**config.mk**
```make
export PLATFORM = ihp-sg13g2
export DESIGN_NAME = usr_seq_flat
export DESIGN_NICKNAME = d
export VERILOG_FILES = /design/src/rtl/usr_seq_if.sv /design/src/rtl/usr_seq.sv /design/src/flat_wrapper.sv
export SDC_FILE = /design/constraint.sdc
export NUM_CORES = 1
export LEC_CHECK = 0
export BUFFER_PORTS_ARGS = -buffer_cell sg13g2_buf_2
export CAP_MARGIN = 20
export CORE_ASPECT_RATIO = 0.9
export CORE_MARGIN = 35
export CORE_UTILIZATION = 55
export CTS_CLUSTER_DIAMETER = 60
export CTS_CLUSTER_SIZE = 8
export DETAILED_ROUTE_END_ITERATION = 7
export GPL_ROUTABILITY_DRIVEN = 0
export PLACE_DENSITY_LB_ADDON = 0.05
export SYNTH_ARGS = -nofsm -noshare
export SYNTH_HDL_FRONTEND = slang
export SYNTH_SLANG_ARGS = --single-unit
```
**constraint.sdc**
```tcl
create_clock -name clk -period 1.69 [get_ports clk]
set_clock_uncertainty 0.1 [all_clocks]
set_input_delay 0.338 -clock clk [delete_from_list [all_inputs] [get_ports clk]]
set_output_delay 0.338 -clock clk [all_outputs]
set_load 0.05 [all_outputs]
```
**src/rtl/usr_seq_if.sv**
```systemverilog
// Command port of usr_seq: valid/ready handshake carrying an opcode and shift count.
interface usr_seq_if #(
  parameter int WIDTH = 8,
  parameter int AW    = $clog2(WIDTH) + 1
);
  logic          cmd_valid;
  logic          cmd_ready;
  logic [2:0]    cmd_op;
  logic [AW-1:0] cmd_amt;

  modport master (output cmd_valid, output cmd_op, output cmd_amt, input  cmd_ready);
  modport slave  (input  cmd_valid, input  cmd_op, input  cmd_amt, output cmd_ready);
endinterface

```
**src/rtl/usr_seq.sv**
```systemverilog
// Universal shift register with a command-sequenced multi-cycle shift/rotate engine.
module usr_seq #(
  parameter int WIDTH = 8,
  parameter int AW    = $clog2(WIDTH) + 1
) (
  input  logic             clk,
  input  logic             reset,
  usr_seq_if.slave         cmd,
  input  logic [WIDTH-1:0] D,
  input  logic             SR,
  input  logic             SL,
  output logic [WIDTH-1:0] Q,
  output logic             SO_R,
  output logic             SO_L,
  output logic             busy,
  output logic             done
);

  typedef enum logic [2:0] {
    OP_HOLD = 3'b000,
    OP_SHR  = 3'b001,
    OP_SHL  = 3'b010,
    OP_LOAD = 3'b011,
    OP_ROR  = 3'b100,
    OP_ROL  = 3'b101,
    OP_ASR  = 3'b110,
    OP_CLR  = 3'b111
  } op_t;

  typedef enum logic {
    IDLE  = 1'b0,
    SHIFT = 1'b1
  } state_t;

  state_t           state, state_nxt;
  op_t              op_q, op_nxt;
  op_t              cmd_op;
  logic [AW-1:0]    cnt, cnt_nxt;
  logic [WIDTH-1:0] q_nxt;
  logic             done_nxt;
  logic             accept;

  // One single-position step of any shift-class opcode.
  function automatic logic [WIDTH-1:0] step(op_t op, logic [WIDTH-1:0] v, logic sr, logic sl);
    case (op)
      OP_SHR:  return {sr, v[WIDTH-1:1]};
      OP_SHL:  return {v[WIDTH-2:0], sl};
      OP_ROR:  return {v[0], v[WIDTH-1:1]};
      OP_ROL:  return {v[WIDTH-2:0], v[WIDTH-1]};
      OP_ASR:  return {v[WIDTH-1], v[WIDTH-1:1]};
      default: return v;
    endcase
  endfunction

  assign cmd_op        = op_t'(cmd.cmd_op);
  assign cmd.cmd_ready = (state == IDLE) & ~reset;
  assign accept        = cmd.cmd_valid & cmd.cmd_ready;
  assign busy          = (state == SHIFT);
  assign SO_R          = Q[0];
  assign SO_L          = Q[WIDTH-1];

  always_comb begin
    state_nxt = state;
    op_nxt    = op_q;
    cnt_nxt   = cnt;
    q_nxt     = Q;
    done_nxt  = 1'b0;
    case (state)
      IDLE: begin
        if (accept) begin
          done_nxt = 1'b1;
          case (cmd_op)
            OP_HOLD: q_nxt = Q;
            OP_LOAD: q_nxt = D;
            OP_CLR:  q_nxt = '0;
            default: begin
              // First step lands on the accept edge; only N>=2 needs the SHIFT state.
              if (cmd.cmd_amt != '0) begin
                q_nxt = step(cmd_op, Q, SR, SL);
                if (cmd.cmd_amt != AW'(1)) begin
                  done_nxt  = 1'b0;
                  op_nxt    = cmd_op;
                  cnt_nxt   = cmd.cmd_amt - AW'(1);
                  state_nxt = SHIFT;
                end
              end
            end
          endcase
        end
      end
      SHIFT: begin
        q_nxt   = step(op_q, Q, SR, SL);
        cnt_nxt = cnt - AW'(1);
        if (cnt == AW'(1)) begin
          done_nxt  = 1'b1;
          state_nxt = IDLE;
        end
      end
    endcase
  end

  always_ff @(posedge clk) begin
    if (reset) begin
      state <= IDLE;
      op_q  <= OP_HOLD;
      cnt   <= '0;
      Q     <= '0;
      done  <= 1'b0;
    end else begin
      state <= state_nxt;
      op_q  <= op_nxt;
      cnt   <= cnt_nxt;
      Q     <= q_nxt;
      done  <= done_nxt;
    end
  end

endmodule

```
**src/flat_wrapper.sv**
```systemverilog
// flat-port wrapper written by rule: the top's interface ports become plain ports
module usr_seq_flat 
#(
  parameter int WIDTH = 8,
  parameter int AW    = $clog2(WIDTH) + 1
)
  (clk, reset, D, SR, SL, Q, SO_R, SO_L, busy, done, cmd_cmd_valid, cmd_cmd_op, cmd_cmd_amt, cmd_cmd_ready);
  usr_seq_if #(.WIDTH(WIDTH), .AW(AW)) cmd_i ();
  input  logic clk;
  input  logic reset;
  input  logic [WIDTH-1:0] D;
  input  logic SR;
  input  logic SL;
  output logic [WIDTH-1:0] Q;
  output logic SO_R;
  output logic SO_L;
  output logic busy;
  output logic done;
  input wire logic [$bits(cmd_i.cmd_valid)-1:0] cmd_cmd_valid;
  input wire logic [$bits(cmd_i.cmd_op)-1:0] cmd_cmd_op;
  input wire logic [$bits(cmd_i.cmd_amt)-1:0] cmd_cmd_amt;
  output wire logic [$bits(cmd_i.cmd_ready)-1:0] cmd_cmd_ready;
  assign cmd_i.cmd_valid = cmd_cmd_valid;
  assign cmd_i.cmd_op = cmd_cmd_op;
  assign cmd_i.cmd_amt = cmd_cmd_amt;
  assign cmd_cmd_ready = cmd_i.cmd_ready;
  usr_seq #(.WIDTH(WIDTH), .AW(AW)) u_core (.clk(clk), .reset(reset), .cmd(cmd_i), .D(D), .SR(SR), .SL(SL), .Q(Q), .SO_R(SO_R), .SO_L(SO_L), .busy(busy), .done(done));
endmodule
```
**ihp-sg13g2_excerpts/config.mk**
```make
# From ihp-sg13g2/config.mk (excerpt)
# The design's config.mk overrides what is set with ?=.
export DONT_USE_CELLS += \
sg13g2_lgcp_1 \
sg13g2_sighold \
sg13g2_slgcp_1 \
sg13g2_dfrbp_2
export MIN_ROUTING_LAYER    ?= Metal2
export MAX_ROUTING_LAYER    ?= Metal5
```
**ihp-sg13g2_excerpts/tech.lef**
```lef
# From ihp-sg13g2/lef/sg13g2_tech.lef (excerpt)
LAYER Metal1
  TYPE ROUTING ;
  DIRECTION HORIZONTAL ;
  PITCH 0.42 ;
  WIDTH 0.16 ;
END Metal1
LAYER Metal2
  TYPE ROUTING ;
  DIRECTION VERTICAL ;
  PITCH 0.48 ;
  WIDTH 0.20 ;
END Metal2
LAYER Metal3
  TYPE ROUTING ;
  DIRECTION HORIZONTAL ;
  PITCH 0.42 ;
  WIDTH 0.20 ;
END Metal3
LAYER Metal4
  TYPE ROUTING ;
  DIRECTION VERTICAL ;
  PITCH 0.48 ;
  WIDTH 0.20 ;
END Metal4
LAYER Metal5
  TYPE ROUTING ;
  DIRECTION HORIZONTAL ;
  PITCH 0.42 ;
  WIDTH 0.20 ;
END Metal5
# From ihp-sg13g2/lef/sg13g2_stdcell.lef (excerpt)
SITE CoreSite
  CLASS CORE ;
  SIZE 0.48 BY 3.78 ;
END CoreSite
```
**ihp-sg13g2_excerpts/setRC.tcl**
```tcl
# From ihp-sg13g2/setRC.tcl (excerpt)
# kohm/um and pF/um, for estimates until the routed wires are extracted.
set_layer_rc -layer Metal2 -resistance 2.53519E-03 -capacitance 1.69121E-04
set_layer_rc -layer Metal3 -resistance 1.54329E-03 -capacitance 1.82832E-04
set_layer_rc -layer Metal4 -resistance 6.31424E-04 -capacitance 1.66454E-04
set_layer_rc -layer Metal5 -resistance 6.84051E-04 -capacitance 8.57431E-05
set_wire_rc -signal -resistance 2.07259E-03 -capacitance 1.73072E-04
set_wire_rc -clock -resistance 2.48603E-03 -capacitance 1.44812E-04
```
**ihp-sg13g2_excerpts/cells.lib**
```liberty
/* Excerpt of the cell library that the flow read, with its values unchanged. It holds, for a
   selection of cell families, the type with the most total area after synthesis (run 1). It also
   covers part of the worst setup path after layout (run 1). Delay tables are given for some arcs of
   that path. Where several tables fit an arc's edges, the slowest sets its delay; tables that set
   no delay on this path are left out. Other cells, attributes and tables are omitted. */
/* ihp-sg13g2/lib/sg13g2_stdcell_typ_1p20V_25C.lib */
library (sg13g2_stdcell_typ_1p20V_25C) {
  delay_model : table_lookup;
  capacitive_load_unit (1,pf);
  leakage_power_unit : "1pW";
  time_unit : "1ns";
  voltage_unit : "1V";
  input_threshold_pct_fall : 50;
  input_threshold_pct_rise : 50;
  nom_temperature : 25;
  nom_voltage : 1.2;
  output_threshold_pct_fall : 50;
  output_threshold_pct_rise : 50;
  slew_lower_threshold_pct_fall : 20;
  slew_lower_threshold_pct_rise : 20;
  slew_upper_threshold_pct_fall : 80;
  slew_upper_threshold_pct_rise : 80;
  operating_conditions (sg13g2_stdcell_typ_1p20V_25C) {
    process : 1;
    temperature : 25;
    voltage : 1.2;
  }
  lu_table_template (TIMING_DELAY_7x7ds1) {
    variable_1 : input_net_transition;
    variable_2 : total_output_net_capacitance;
  }
  cell (sg13g2_a221oi_1) {
    area : 14.5152;
    cell_leakage_power : 157.856;
    pin (Y) {
      direction : "output";
      function : "!((A1*A2)+(B1*B2)+C1)";
      timing () {
        related_pin : "B1";
        timing_sense : negative_unate;
        timing_type : combinational;
        when : "(A1 * !A2 * B2 * !C1)";
        cell_fall (TIMING_DELAY_7x7ds1) {
          index_1 ("0.0186, 0.0966, 0.174, 0.3294, 0.6408, 1.263, 2.5074");
          index_2 ("0.001, 0.0234, 0.039, 0.0648, 0.108, 0.18, 0.3");
          values ( \
            "0.0456987, 0.140543, 0.204977, 0.311165, 0.488858, 0.783945, 1.27583", \
            "0.0772352, 0.182867, 0.247744, 0.354006, 0.531577, 0.826971, 1.31864", \
            "0.0973099, 0.22022, 0.288454, 0.39594, 0.573366, 0.868583, 1.36089", \
            "0.125271, 0.279726, 0.35872, 0.474954, 0.656384, 0.951571, 1.4426", \
            "0.164035, 0.369101, 0.468489, 0.607673, 0.810948, 1.11896, 1.61198", \
            "0.214233, 0.495308, 0.626451, 0.807252, 1.05676, 1.41303, 1.94152", \
            "0.276867, 0.662791, 0.844992, 1.08689, 1.41815, 1.86809, 2.49803" \
          );
        }
      }
    }
    pin (A1) {
      direction : "input";
      capacitance : 0.00296655;
    }
    pin (A2) {
      direction : "input";
      capacitance : 0.00300247;
    }
    pin (B1) {
      direction : "input";
      capacitance : 0.00292453;
    }
    pin (B2) {
      direction : "input";
      capacitance : 0.00302059;
    }
    pin (C1) {
      direction : "input";
      capacitance : 0.0028559;
    }
  }
  cell (sg13g2_dfrbpq_1) {
    area : 48.9888;
    cell_leakage_power : 510.516;
    pin (Q) {
      direction : "output";
      function : "IQ";
      timing () {
        related_pin : "CLK";
        timing_sense : non_unate;
        timing_type : rising_edge;
        cell_rise (TIMING_DELAY_7x7ds1) {
          index_1 ("0.0186, 0.0966, 0.174, 0.3294, 0.6408, 1.263, 2.5074");
          index_2 ("0.001, 0.0234, 0.039, 0.0648, 0.108, 0.18, 0.3");
          values ( \
            "0.156312, 0.221556, 0.264872, 0.336742, 0.456284, 0.655461, 0.98727", \
            "0.193883, 0.259702, 0.303134, 0.374646, 0.494267, 0.693571, 1.02603", \
            "0.219552, 0.28525, 0.328671, 0.400172, 0.519756, 0.718981, 1.05283", \
            "0.258003, 0.323679, 0.367198, 0.438686, 0.558207, 0.75734, 1.0894", \
            "0.313349, 0.378983, 0.422406, 0.494019, 0.613563, 0.812697, 1.14462", \
            "0.389671, 0.455303, 0.498808, 0.570266, 0.689911, 0.889149, 1.22102", \
            "0.492522, 0.55849, 0.601935, 0.673454, 0.793027, 0.992345, 1.32417" \
          );
        }
      }
    }
    pin (CLK) {
      direction : "input";
      capacitance : 0.00276968;
    }
    pin (D) {
      direction : "input";
      capacitance : 0.00141962;
    }
    pin (RESET_B) {
      direction : "input";
      capacitance : 0.00508666;
    }
    ff (IQ,IQN) {
      clear : "RESET_B'";
      clocked_on : "CLK";
      next_state : "D";
    }
  }
  cell (sg13g2_nand3_1) {
    area : 9.072;
    cell_leakage_power : 87.1848;
    pin (Y) {
      direction : "output";
      function : "!(A*B*C)";
    }
    pin (A) {
      direction : "input";
      capacitance : 0.00287977;
    }
    pin (B) {
      direction : "input";
      capacitance : 0.00300949;
    }
    pin (C) {
      direction : "input";
      capacitance : 0.00297917;
    }
  }
  cell (sg13g2_nor2_2) {
    area : 10.8864;
    pin (Y) {
      direction : "output";
      function : "!(A+B)";
      timing () {
        related_pin : "A";
        timing_sense : negative_unate;
        timing_type : combinational;
        cell_fall (TIMING_DELAY_7x7ds1) {
          index_1 ("0.0186, 0.0966, 0.174, 0.3294, 0.6408, 1.263, 2.5074");
          index_2 ("0.001, 0.0234, 0.039, 0.0648, 0.108, 0.18, 0.3");
          values ( \
            "0.0236448, 0.0508169, 0.0683908, 0.097183, 0.145152, 0.224997, 0.357875", \
            "0.0488899, 0.091966, 0.11369, 0.145627, 0.195128, 0.275196, 0.407952", \
            "0.0630889, 0.119788, 0.147083, 0.184969, 0.24015, 0.323685, 0.457255", \
            "0.0821447, 0.160538, 0.196736, 0.246165, 0.313683, 0.409898, 0.552432", \
            "0.107761, 0.21851, 0.269656, 0.336558, 0.427792, 0.549322, 0.718819", \
            "0.140389, 0.295625, 0.369342, 0.466302, 0.592059, 0.759088, 0.979223", \
            "0.180284, 0.392225, 0.497334, 0.637543, 0.821696, 1.05597, 1.36156" \
          );
        }
      }
    }
    pin (A) {
      direction : "input";
      capacitance : 0.00580332;
    }
    pin (B) {
      direction : "input";
      capacitance : 0.00560432;
    }
  }
  cell (sg13g2_o21ai_1) {
    area : 9.072;
    cell_leakage_power : 126.64;
    pin (Y) {
      direction : "output";
      function : "!((A1+A2)*B1)";
    }
    pin (A1) {
      direction : "input";
      capacitance : 0.00337155;
    }
    pin (A2) {
      direction : "input";
      capacitance : 0.0033406;
    }
    pin (B1) {
      direction : "input";
      capacitance : 0.00320963;
    }
  }
}
```
# Cells and area after synthesis (run 1), for the excerpt's cell types
# synth_cells_by_type
lib_cell	n	area_um2
dfrbpq_1	17	832.8
a221oi_1	11	159.7
o21ai_1	16	145.2
nand3_1	12	108.9
nor2_2	5	54.4
types not in the excerpt (30)	134	1369.3
total	195	2670.3

# Slew, load and delay along the final worst setup path (run 1)
# With extracted wires. A load is pins plus wire; the timer also models wire resistance, so a delay can differ from the table's value at that load.
# layout_path_start
path_type	register -> register
launch_clk_at_ns	0.1835
# layout_arcs
lib_cell	arc	edges	wire_delay_in_ns	input_slew_ns	load_cap_pF	arc_delay_ns
dfrbpq_1	CLK -> Q	rise -> rise	0.0000	0.0386	0.0356	0.2650
nor2_2	B -> Y	rise -> fall	0.0003	0.1495	0.0208	0.0977
a221oi_1	A2 -> Y	fall -> rise	0.0002	0.0696	0.0309	0.4046
nor2_2	A -> Y	rise -> fall	0.0005	0.4361	0.0122	0.1355
a22oi_1	B1 -> Y	fall -> rise	0.0001	0.0960	0.0043	0.1077
a221oi_1	B1 -> Y	rise -> fall	0.0000	0.0857	0.0037	0.0853
# layout_capture
arrival_time_ns	1.2805
required_time_ns	1.6416
slack_ns	0.3611

==> flow_summary.yaml, run 1 <==
grt:
  antenna_found_initial: 0
  grt_overflow_total: 0
  first_global_vias: 1640
  grt_max_degree: 9
  first_pass_grt_wire_length_um: 9960
  globalRouteTotalUtil_pct: 4.52
yosys:
  synthFlopType: "dfrbpq_1"
  synth_top_cell_by_area: "dfrbpq_1"
  synth-warning-count: 1
  synth_top_cell_area_share_pct: 31.2
  synth.ff_latch_count: 17
  seq_area_frac_synth_pct: 31.2
  synth.area.top_cells: "dfrbpq_1, a221oi_1, a21oi_1, a22oi_1, o21ai_1"
  avgSynthCellArea_um2: 13.7
  synth_commonest_cells: "a21oi_1, dfrbpq_1, o21ai_1, a22oi_1, nand2_1"
  post_synth_design_cell_area_um2: 2670
  yosys.cell_types.count: 35
  netlist_instances: 195
layout:
  areaGrowthSynthToFinish_pct: 15.9
  antenna_cells_inserted: 0
  design.final.nets: 270
  fin_area_um2: 3100
  final_cell_count_no_fill: 251
  layout.filler_cells: 246
  post_route_cells_drive_above_1_share_pct: 19.9
setup_path:
  setup.worst_path.class: "flop to flop"
  rr_worst_depth: 5
  cp_data_arrival_time_ps: 1280
  cp_startpoint_kind: "flop"
  critical_path_peak_fanout: 7
  required_ps: 1640
  crit_chain: "nor2_2, a221oi_1, nor2_2, a22oi_1, a221oi_1"
  cp_slowest_stage_delay_ps: 400
  cpMaxStageDelayCell: "a221oi_1"
  setup.worst_path.end_class: "flop"
clock_tree:
  clock_slew_seen_by_the_registers_of_the_worst_setup_and_hold_paths_ps: 40
  cts.hold.buffers_added: 0
  h-tree-depth: 2
  cts.repair_timing.setup_buffer_count: 0
  cts_sinks: 17
  root_buffer: "buf_4"
  numCtsBuffers: 5
  tritoncts: "done"
  clockBufferDepth: 2
  cts.repair.resized: 0
  insertion_delay_ps: 180
sta:
  setup_tns_ps: 0
  fin_crit_sh_pct: 78.6
  timing.final.setup_violations: 0
  fanout_violations: 0
  setup_repair_after_global_routing_missed_its_margin: "false"
  worst_hold_slack_ps: 214
  max_slew.worst_pin.slew_ps: 436
  max_clock_freq_ghz: 0.753
  report.final.hold_viol_count: 0
  min_period_ps: 1330
  worst_slew_margin_rel_pct: 82.6
  fin_max_slew_vios: 0
worst_hold_path:
  holdPathStages: 2
  hold_path.class: "flop to flop"
floorplanning:
  design.portCount: 33
  horizontal_die_dimension_um: 143
  tapCellCount: 0
  chipHeight_um: 136
  floorplan.initialDensity_pct: 60.5
  die-area_um2: 19500
  core.rowCount: 16
  fp.coreArea_um2: 4410
route:
  dr.max_layer_used: "Metal5"
  detailroute.via_count: 1615
  final_antenna_net_count: 0
  drc_errors: 0
  drt-metal2-wl_um: 2790
  first_iter_violations: 138
  avgViaCountPerCell: 6.43
  routed_wire_length_per_instance_um: 25.7
  dr_pass1_iterations: 4
  postRouteWirelength_um: 6440
  wl_metal3_um: 3310
  routed-wl-metal4_um: 333
place:
  placed_area_um2: 3010
  port-buffer-count: 32
  place_inst: 243
  detailedPlacementHpwl_um: 5360
status:
  outcome: "finished, final reports clean"
power_and_ir_drop:
  leakagePower_nw: 92.8
  power_share_of_the_sequential_group_pct: 58.4
  power_switching_share_pct: 24.1
  power_report.internal_total_uw: 774
  clock_network_fraction_of_design_power_pct: 20.2
  power_switching_uw: 246
  power_per_cell_area_nw_per_um2: 330
  worst_supply_voltage_drop_on_vdd_v: 0.00309
  power.combinational.fraction_pct: 21.4
job:
  count_of_max_cap_constraint_violations: 0
-- registers in the layout (all words and copies together) (netlist names) --
| name | flops |
|---|---|
| u_core.Q | 8 |
| u_core.op_q | 3 |
| u_core.cnt | 4 |
| u_core.busy | 1 |
| u_core.done | 1 |
-- power groups by stage --
stage | sequential [mW] | clock [mW] | combinational (mW)
floorplan | 0.619 | 0 | 0.139
global placement | 0.601 | 0 | 0.211
detailed placement | 0.602 | 0 | 0.217
CTS | 0.596 | 0.213 | 0.217
global route | 0.598 | 0.225 | 0.239
finish | 0.596 | 0.206 | 0.218
-- worst paths after layout --
check	start	slack (ps)	endpoint
min reg2reg	u_core.cnt[3]	210	u_core.cnt[3]
max reg2reg	u_core.op_q[0]	360	u_core.Q[6]
min	u_core.cnt[3]	210	u_core.cnt[3]
max	u_core.op_q[0]	360	u_core.Q[6]
-- per-stage QoR --
stage          power, mW  util (%)  setup slack [ps]
3_5_place_dp       0.818      68.1               236
2_1_floorplan      0.757         -               298
5_1_grt             1.06      70.1               274
4_1_cts             1.03      70.1               386
3_3_place_gp       0.812      68.1               233
6_report            1.02      70.1               361
-- final cells by class --
cell class              instances  area, um2  area share (%)
multi-input cells             151       1590            51.4
flip-flops and latches         17        833            26.9
repair buffers                 46        392            12.7
tie cells                      17        123            3.99
clock buffers                   5       72.6            2.34
inverters                      12       67.1            2.17
clock inverters                 3       16.3           0.528
-- cell usage in the layout, fill, tap and decap left out, drive strengths merged --
cell type   n
and2        3
or2         2
buf        51
nand3b      8
nor4        2
tiehi      17
nor2       12
mux2        4
or3         2
inv        15
a21oi      17
nand3      12
a21o        8
dfrbpq     17
xor2        1
and3        2
nand2      14
nand2b      7
nor3        4
a221oi     11
xnor2       1
nor2b       7
nand4       4
o21ai      16
a22oi      14
-- worst max-delay path: cells and delay by family (launching register included) --
family          cells  cell delay [ps]
flops               1              270
simple gates        2              240
compound gates      3              600
-- layer usage --
metal | up-vias | GRT usage [%]
Metal5 | - | 0
Metal4 | 2 | 0
Metal2 | 721 | 9.83
Metal1 | 818 | -
Metal3 | 74 | 8.36
-- cells by family (layout without fill, tap and decap cells) --
kind of cell	count (synthesis)	count (layout)	synth area share (%)
AO/OA/AOI/OAI	66	66	26.7
XOR/XNOR	2	2	1.09
buffers and inverters	26	66	8.97
flip-flops	17	17	31.2
multiplexers	4	4	2.72
other	1	17	0.272
AND/OR/NAND/NOR	79	79	29.1
No activity file was read; power rests on OpenSTA's default activity.
==> run 2, diff against run 1 <==
==> constraint.sdc (replaced) <==
create_clock -name clk -period 1.24 [get_ports clk]
set_clock_uncertainty 0.1 [all_clocks]
set_input_delay 0.248 -clock clk [delete_from_list [all_inputs] [get_ports clk]]
set_output_delay 0.248 -clock clk [all_outputs]
set_load 0.05 [all_outputs]
==> flow_summary.yaml, run 2 (same netlist as run 1, synthesis figures left out) <==
layout:
  flip_flop_count_of_the_largest_register_after_layout: 8
  areaGrowthSynthToFinish_pct: 22.8
  post_route_cells_drive_above_1_share_pct: 22.1
  final_cell_mix: "buf_2, buf_1, a21oi_1, tiehi, o21ai_1"
  final_cell_count_no_fill: 272
  reg_top3: "u_core.Q x8, u_core.cnt x4, u_core.op_q x3"
  layout.cells.most_common: "buf_2"
  final_core_util_pct: 74.3
  largest-register: "u_core.Q"
  layout.filler_cells: 221
  fin_area_um2: 3280
  antenna_cells_inserted: 0
  design.final.nets: 291
sta:
  max_slew.worst_pin.slew_ps: 290
  fin_max_slew_vios: 0
  worst_hold_slack_ps: 187
  fanout_violations: 0
  max_clock_freq_ghz: 0.851
  report.final.hold_viol_count: 0
  worst_slew_margin_rel_pct: 88.4
  timing.final.setup_violations: 0
  setup_repair_after_global_routing_missed_its_margin: "false"
  min_period_ps: 1170
  fin_crit_sh_pct: 94.7
place:
  detailedPlacementHpwl_um: 5670
  port-buffer-count: 32
  placed_area_um2: 3180
  place_inst: 264
clock_tree:
  cts.repair_timing.setup_buffer_count: 0
  clock_slew_seen_by_the_registers_of_the_worst_setup_and_hold_paths_ps: 40
  h-tree-depth: 2
  insertion_delay_ps: 190
  root_buffer: "buf_4"
  tritoncts: "done"
  numCtsBuffers: 5
  clockBufferDepth: 2
  cts_sinks: 17
setup_path:
  required_ps: 1190
  critical_path_peak_fanout: 7
  setup.worst_path.class: "flop to flop"
  crit_chain: "nor2_2, and2_1, nand3b_1, a22oi_1, a221oi_1"
  cpMaxStageDelayCell: "nand3b_1"
  ff2ff_setup_slack_ps: 70
  timing.critical_path.buf_inv: 0
  setup.worst_path.end_class: "flop"
  cp_slowest_stage_delay_ps: 260
  rr_worst_depth: 5
  cp_startpoint_kind: "flop"
  cp_data_arrival_time_ps: 1130
  worstReg2RegStart: "u_core.busy"
  r2r_end: "u_core.Q[6]"
  critPathTopFamily: "simple AND/OR/NAND/NOR gates"
worst_hold_path:
  holdPathStages: 3
  worstHoldStart: "cmd_cmd_valid"
  hold_path.class: "primary input to flop"
  hold_path_end: "u_core.done"
job:
  count_of_max_cap_constraint_violations: 0
floorplanning:
  floorplan.initialDensity_pct: 60.5
  chipHeight_um: 136
  die-area_um2: 19500
  core.rowCount: 16
  tapCellCount: 0
  fp.coreArea_um2: 4410
  design.portCount: 33
  horizontal_die_dimension_um: 143
route:
  postRouteWirelength_um: 6950
  dr_pass1_iterations: 4
  final_antenna_net_count: 0
  first_iter_violations: 129
  detailroute.via_count: 1746
  routed_wire_length_per_instance_um: 25.6
  avgViaCountPerCell: 6.42
  drc_errors: 0
grt:
  grt_max_degree: 9
  first_global_vias: 1699
  first_pass_grt_wire_length_um: 10700
  antenna_found_initial: 0
  grt_overflow_total: 0
  globalRouteTotalUtil_pct: 4.88
power_and_ir_drop:
  power.total_mw: 1.43
  worst_supply_voltage_drop_on_vdd_v: 0.00729
  leakagePower_nw: 86.8
  power_per_cell_area_nw_per_um2: 437
status:
  outcome: "finished, final reports clean"
[run 2: layer usage]
| metal | up-vias | routed length (um) | share of wire (%) | GRT usage (%) |
|---|---|---|---|---|
| Metal1 | 862 | - | - | - |
| Metal4 | 2 | 407 | 5.9 | 0 |
| Metal5 | - | 7 | 0.10 | 0 |
| Metal2 | 796 | 3190 | 46 | 11.5 |
| Metal3 | 86 | 3350 | 48 | 8.37 |
[run 2: cell type report]
cell class	instances	area [um2]	area share (%)
inverter	12	67.1	2.05
sequential	17	840	25.6
timing repair buffer	67	570	17.4
clock buffer	5	72.6	2.21
multi-input combinational	151	1590	48.5
clock inverter	3	16.3	0.498
tie	17	123	3.76
[run 2: worst reg2reg max path, stage delays in order, from the launching register on]
cell and delay (ps):
dfrbpq_2 220, nor2_2 100, and2_1 120, nand3b_1 260, a22oi_1 150, a221oi_1 90
[run 2: what timing repair did]
item	4_1_cts	5_1_grt
resized for setup	0	4
endpoints found under the setup margin	0	5
hold buffers	0	0
[run 2: how the worst max path moves through the flow]
stage,to,slack (ps),startpoint,cells after the start
after floorplan,u_core.Q[0],-60,u_core.busy,7
after global placement,u_core.Q[1],-5,cmd_cmd_op[0],8
after detailed placement,u_core.Q[7],-80,cmd_cmd_op[2],7
after CTS,u_core.Q[4],10,u_core.op_q[0],6
after global routing,u_core.Q[4],3,u_core.op_q[0],6
final,u_core.Q[6],70,u_core.busy,5
[run 2: stage by stage]
stage,setup TNS [ps],setup slack [ps]
final,0,65.1
after global routing,0,3.08
after CTS,0,11.9
after detailed placement,-300,-77.8
after global placement,-6.47,-5.27
after floorplan,-211,-58.3
[run 2: power by group]
part / total [mW] / internal [mW] / switching, mW
combinational: 0.321 / 0.128 / 0.193
clock: 0.298 / 0.155 / 0.142
sequential: 0.815 / 0.788 / 0.0264
total: 1.43 / 1.07 / 0.362
==> run 3, diff against run 2 <==
--- a/config.mk
+++ b/config.mk
@@ -7,7 +7,6 @@
 export LEC_CHECK = 0
 export BUFFER_PORTS_ARGS = -buffer_cell sg13g2_buf_2
 export CAP_MARGIN = 20
-export CORE_ASPECT_RATIO = 0.9
 export CORE_MARGIN = 35
 export CORE_UTILIZATION = 55
 export CTS_CLUSTER_DIAMETER = 60
==> flow_summary.yaml, run 3 (same netlist as run 1, synthesis figures left out) <==
grt:
  antenna_found_initial: 0
  grt_max_degree: 9
  first_pass_grt_wire_length_um: 11100
  globalRouteTotalUtil_pct: 4.90
  first_global_vias: 1704
  grt_overflow_total: 0
sta:
  worst_slew_margin_rel_pct: 90.9
  timing.final.setup_violations: 0
  fin_crit_sh_pct: 96.0
  max_clock_freq_ghz: 0.840
  report.final.hold_viol_count: 0
  max_slew.worst_pin.slew_ps: 229
  setup_repair_after_global_routing_missed_its_margin: "true"
  fin_max_slew_vios: 0
  fanout_violations: 0
  min_period_ps: 1190
route:
  drc_errors: 0
  postRouteWirelength_um: 7130
  final_antenna_net_count: 0
  first_iter_violations: 159
  routed_wire_length_per_instance_um: 26.2
  dr_pass1_iterations: 4
  detailroute.via_count: 1715
  avgViaCountPerCell: 6.31
job:
  count_of_max_cap_constraint_violations: 0
worst_hold_path:
  hold_path.class: "primary input to flop"
  holdPathStages: 3
layout:
  layout.filler_cells: 248
  largest-register: "u_core.Q"
  reg_top3: "u_core.Q x8, u_core.cnt x4, u_core.op_q x3"
  antenna_cells_inserted: 0
  design.final.nets: 291
  final-seq-area_um2: 838
  final_cell_mix: "buf_2, buf_1, a21oi_1, tiehi, o21ai_1"
  areaGrowthSynthToFinish_pct: 24.1
  layout.cells.most_common: "buf_2"
  final_core_util_pct: 74.1
  multi_input_comb_area_um2: 1590
  post_route_cells_drive_above_1_share_pct: 22.1
  flip_flop_count_of_the_largest_register_after_layout: 8
power_and_ir_drop:
  leakagePower_nw: 84.4
  power.total_mw: 1.44
  worst_supply_voltage_drop_on_vdd_v: 0.00441
  power_per_cell_area_nw_per_um2: 435
clock_tree:
  cts_sinks: 17
  numCtsBuffers: 5
  root_buffer: "buf_4"
  clock_slew_seen_by_the_registers_of_the_worst_setup_and_hold_paths_ps: 40
  clockBufferDepth: 2
  h-tree-depth: 2
  cts.hold.buffers_added: 0
  tritoncts: "done"
  insertion_delay_ps: 190
setup_path:
  r2r_end: "u_core.Q[4]"
  rr_worst_depth: 6
  critical_path_peak_fanout: 6
  setup.worst_path.class: "flop to flop"
  setup.worst_path.end_class: "flop"
  required_ps: 1190
  worstReg2RegStart: "u_core.op_q[2]"
  crit_start: "u_core.op_q[2]"
  cp_data_arrival_time_ps: 1140
  worst_setup_path_endpoint: "u_core.Q[4]"
  cp_startpoint_kind: "flop"
  ff2ff_setup_slack_ps: 50
floorplanning:
  die-area_um2: 19500
  horizontal_die_dimension_um: 140
  floorplan.initialDensity_pct: 59.7
  tapCellCount: 0
  fp.coreArea_um2: 4470
  chipHeight_um: 140
  core.rowCount: 17
  design.portCount: 33
place:
  detailedPlacementHpwl_um: 5960
  port-buffer-count: 32
status:
  outcome: "finished, final reports clean"
run 3: metal layers:
metal,wire length (um),part of all wire [%],global-route usage [%]
Metal2,3390,48,11.6
Metal3,3430,48,8.34
Metal4,309,4.3,0
Metal5,0,0,0
run 3: area by class of cell:
cell class	count	share of cell area [%]
Clock inverter	3	0.493
Tie cell	17	3.72
Timing Repair Buffer	67	18.3
Inverter	12	2.03
Multi-Input combinational cell	151	48.0
Clock buffer	5	2.19
Sequential cell	17	25.3
run 3: what timing repair did:
action | 4_1_cts | 5_1_grt
gates resized for setup | 0 | 2
setup buffers | 0 | 1
hold endpoints to repair | 0 | 0
setup endpoints to repair | 0 | 5
run 3: per-stage QoR:
stage	setup slack (ps)	area [um2]	hold WS [ps]	setup TNS, ps	cells
after floorplan	-58.3	2790	179	-211	211
after global placement	17.4	3210	199	0	263
after detailed placement	-60.1	3210	215	-242	263
after CTS	20.7	3300	175	0	271
after global routing	0.572	3310	192	0	272
final	49.5	3310	180	0	272
run 3: how the worst min path moves through the flow:
stage                       start             to
floorplan           u_core.cnt[3]  u_core.cnt[3]
global placement    u_core.cnt[3]  u_core.cnt[3]
detailed placement  u_core.cnt[3]  u_core.cnt[3]
CTS                 cmd_cmd_valid    u_core.done
global route        cmd_cmd_valid    u_core.done
finish              cmd_cmd_valid    u_core.done
run 3: critical path, cell delays in order (launching register included):
cell and delay, ps:
dfrbpq_1 240, nor2_2 90, a221oi_1 220, buf_2 170, nor2_2 70, a22oi_1 100
a221oi_1 80
run 3: where the power goes:
| part | internal [mW] | switching (mW) |
|---|---|---|
| clock | 0.155 | 0.144 |
| sequential | 0.788 | 0.0281 |
| combinational | 0.133 | 0.194 |
| total | 1.08 | 0.366 |
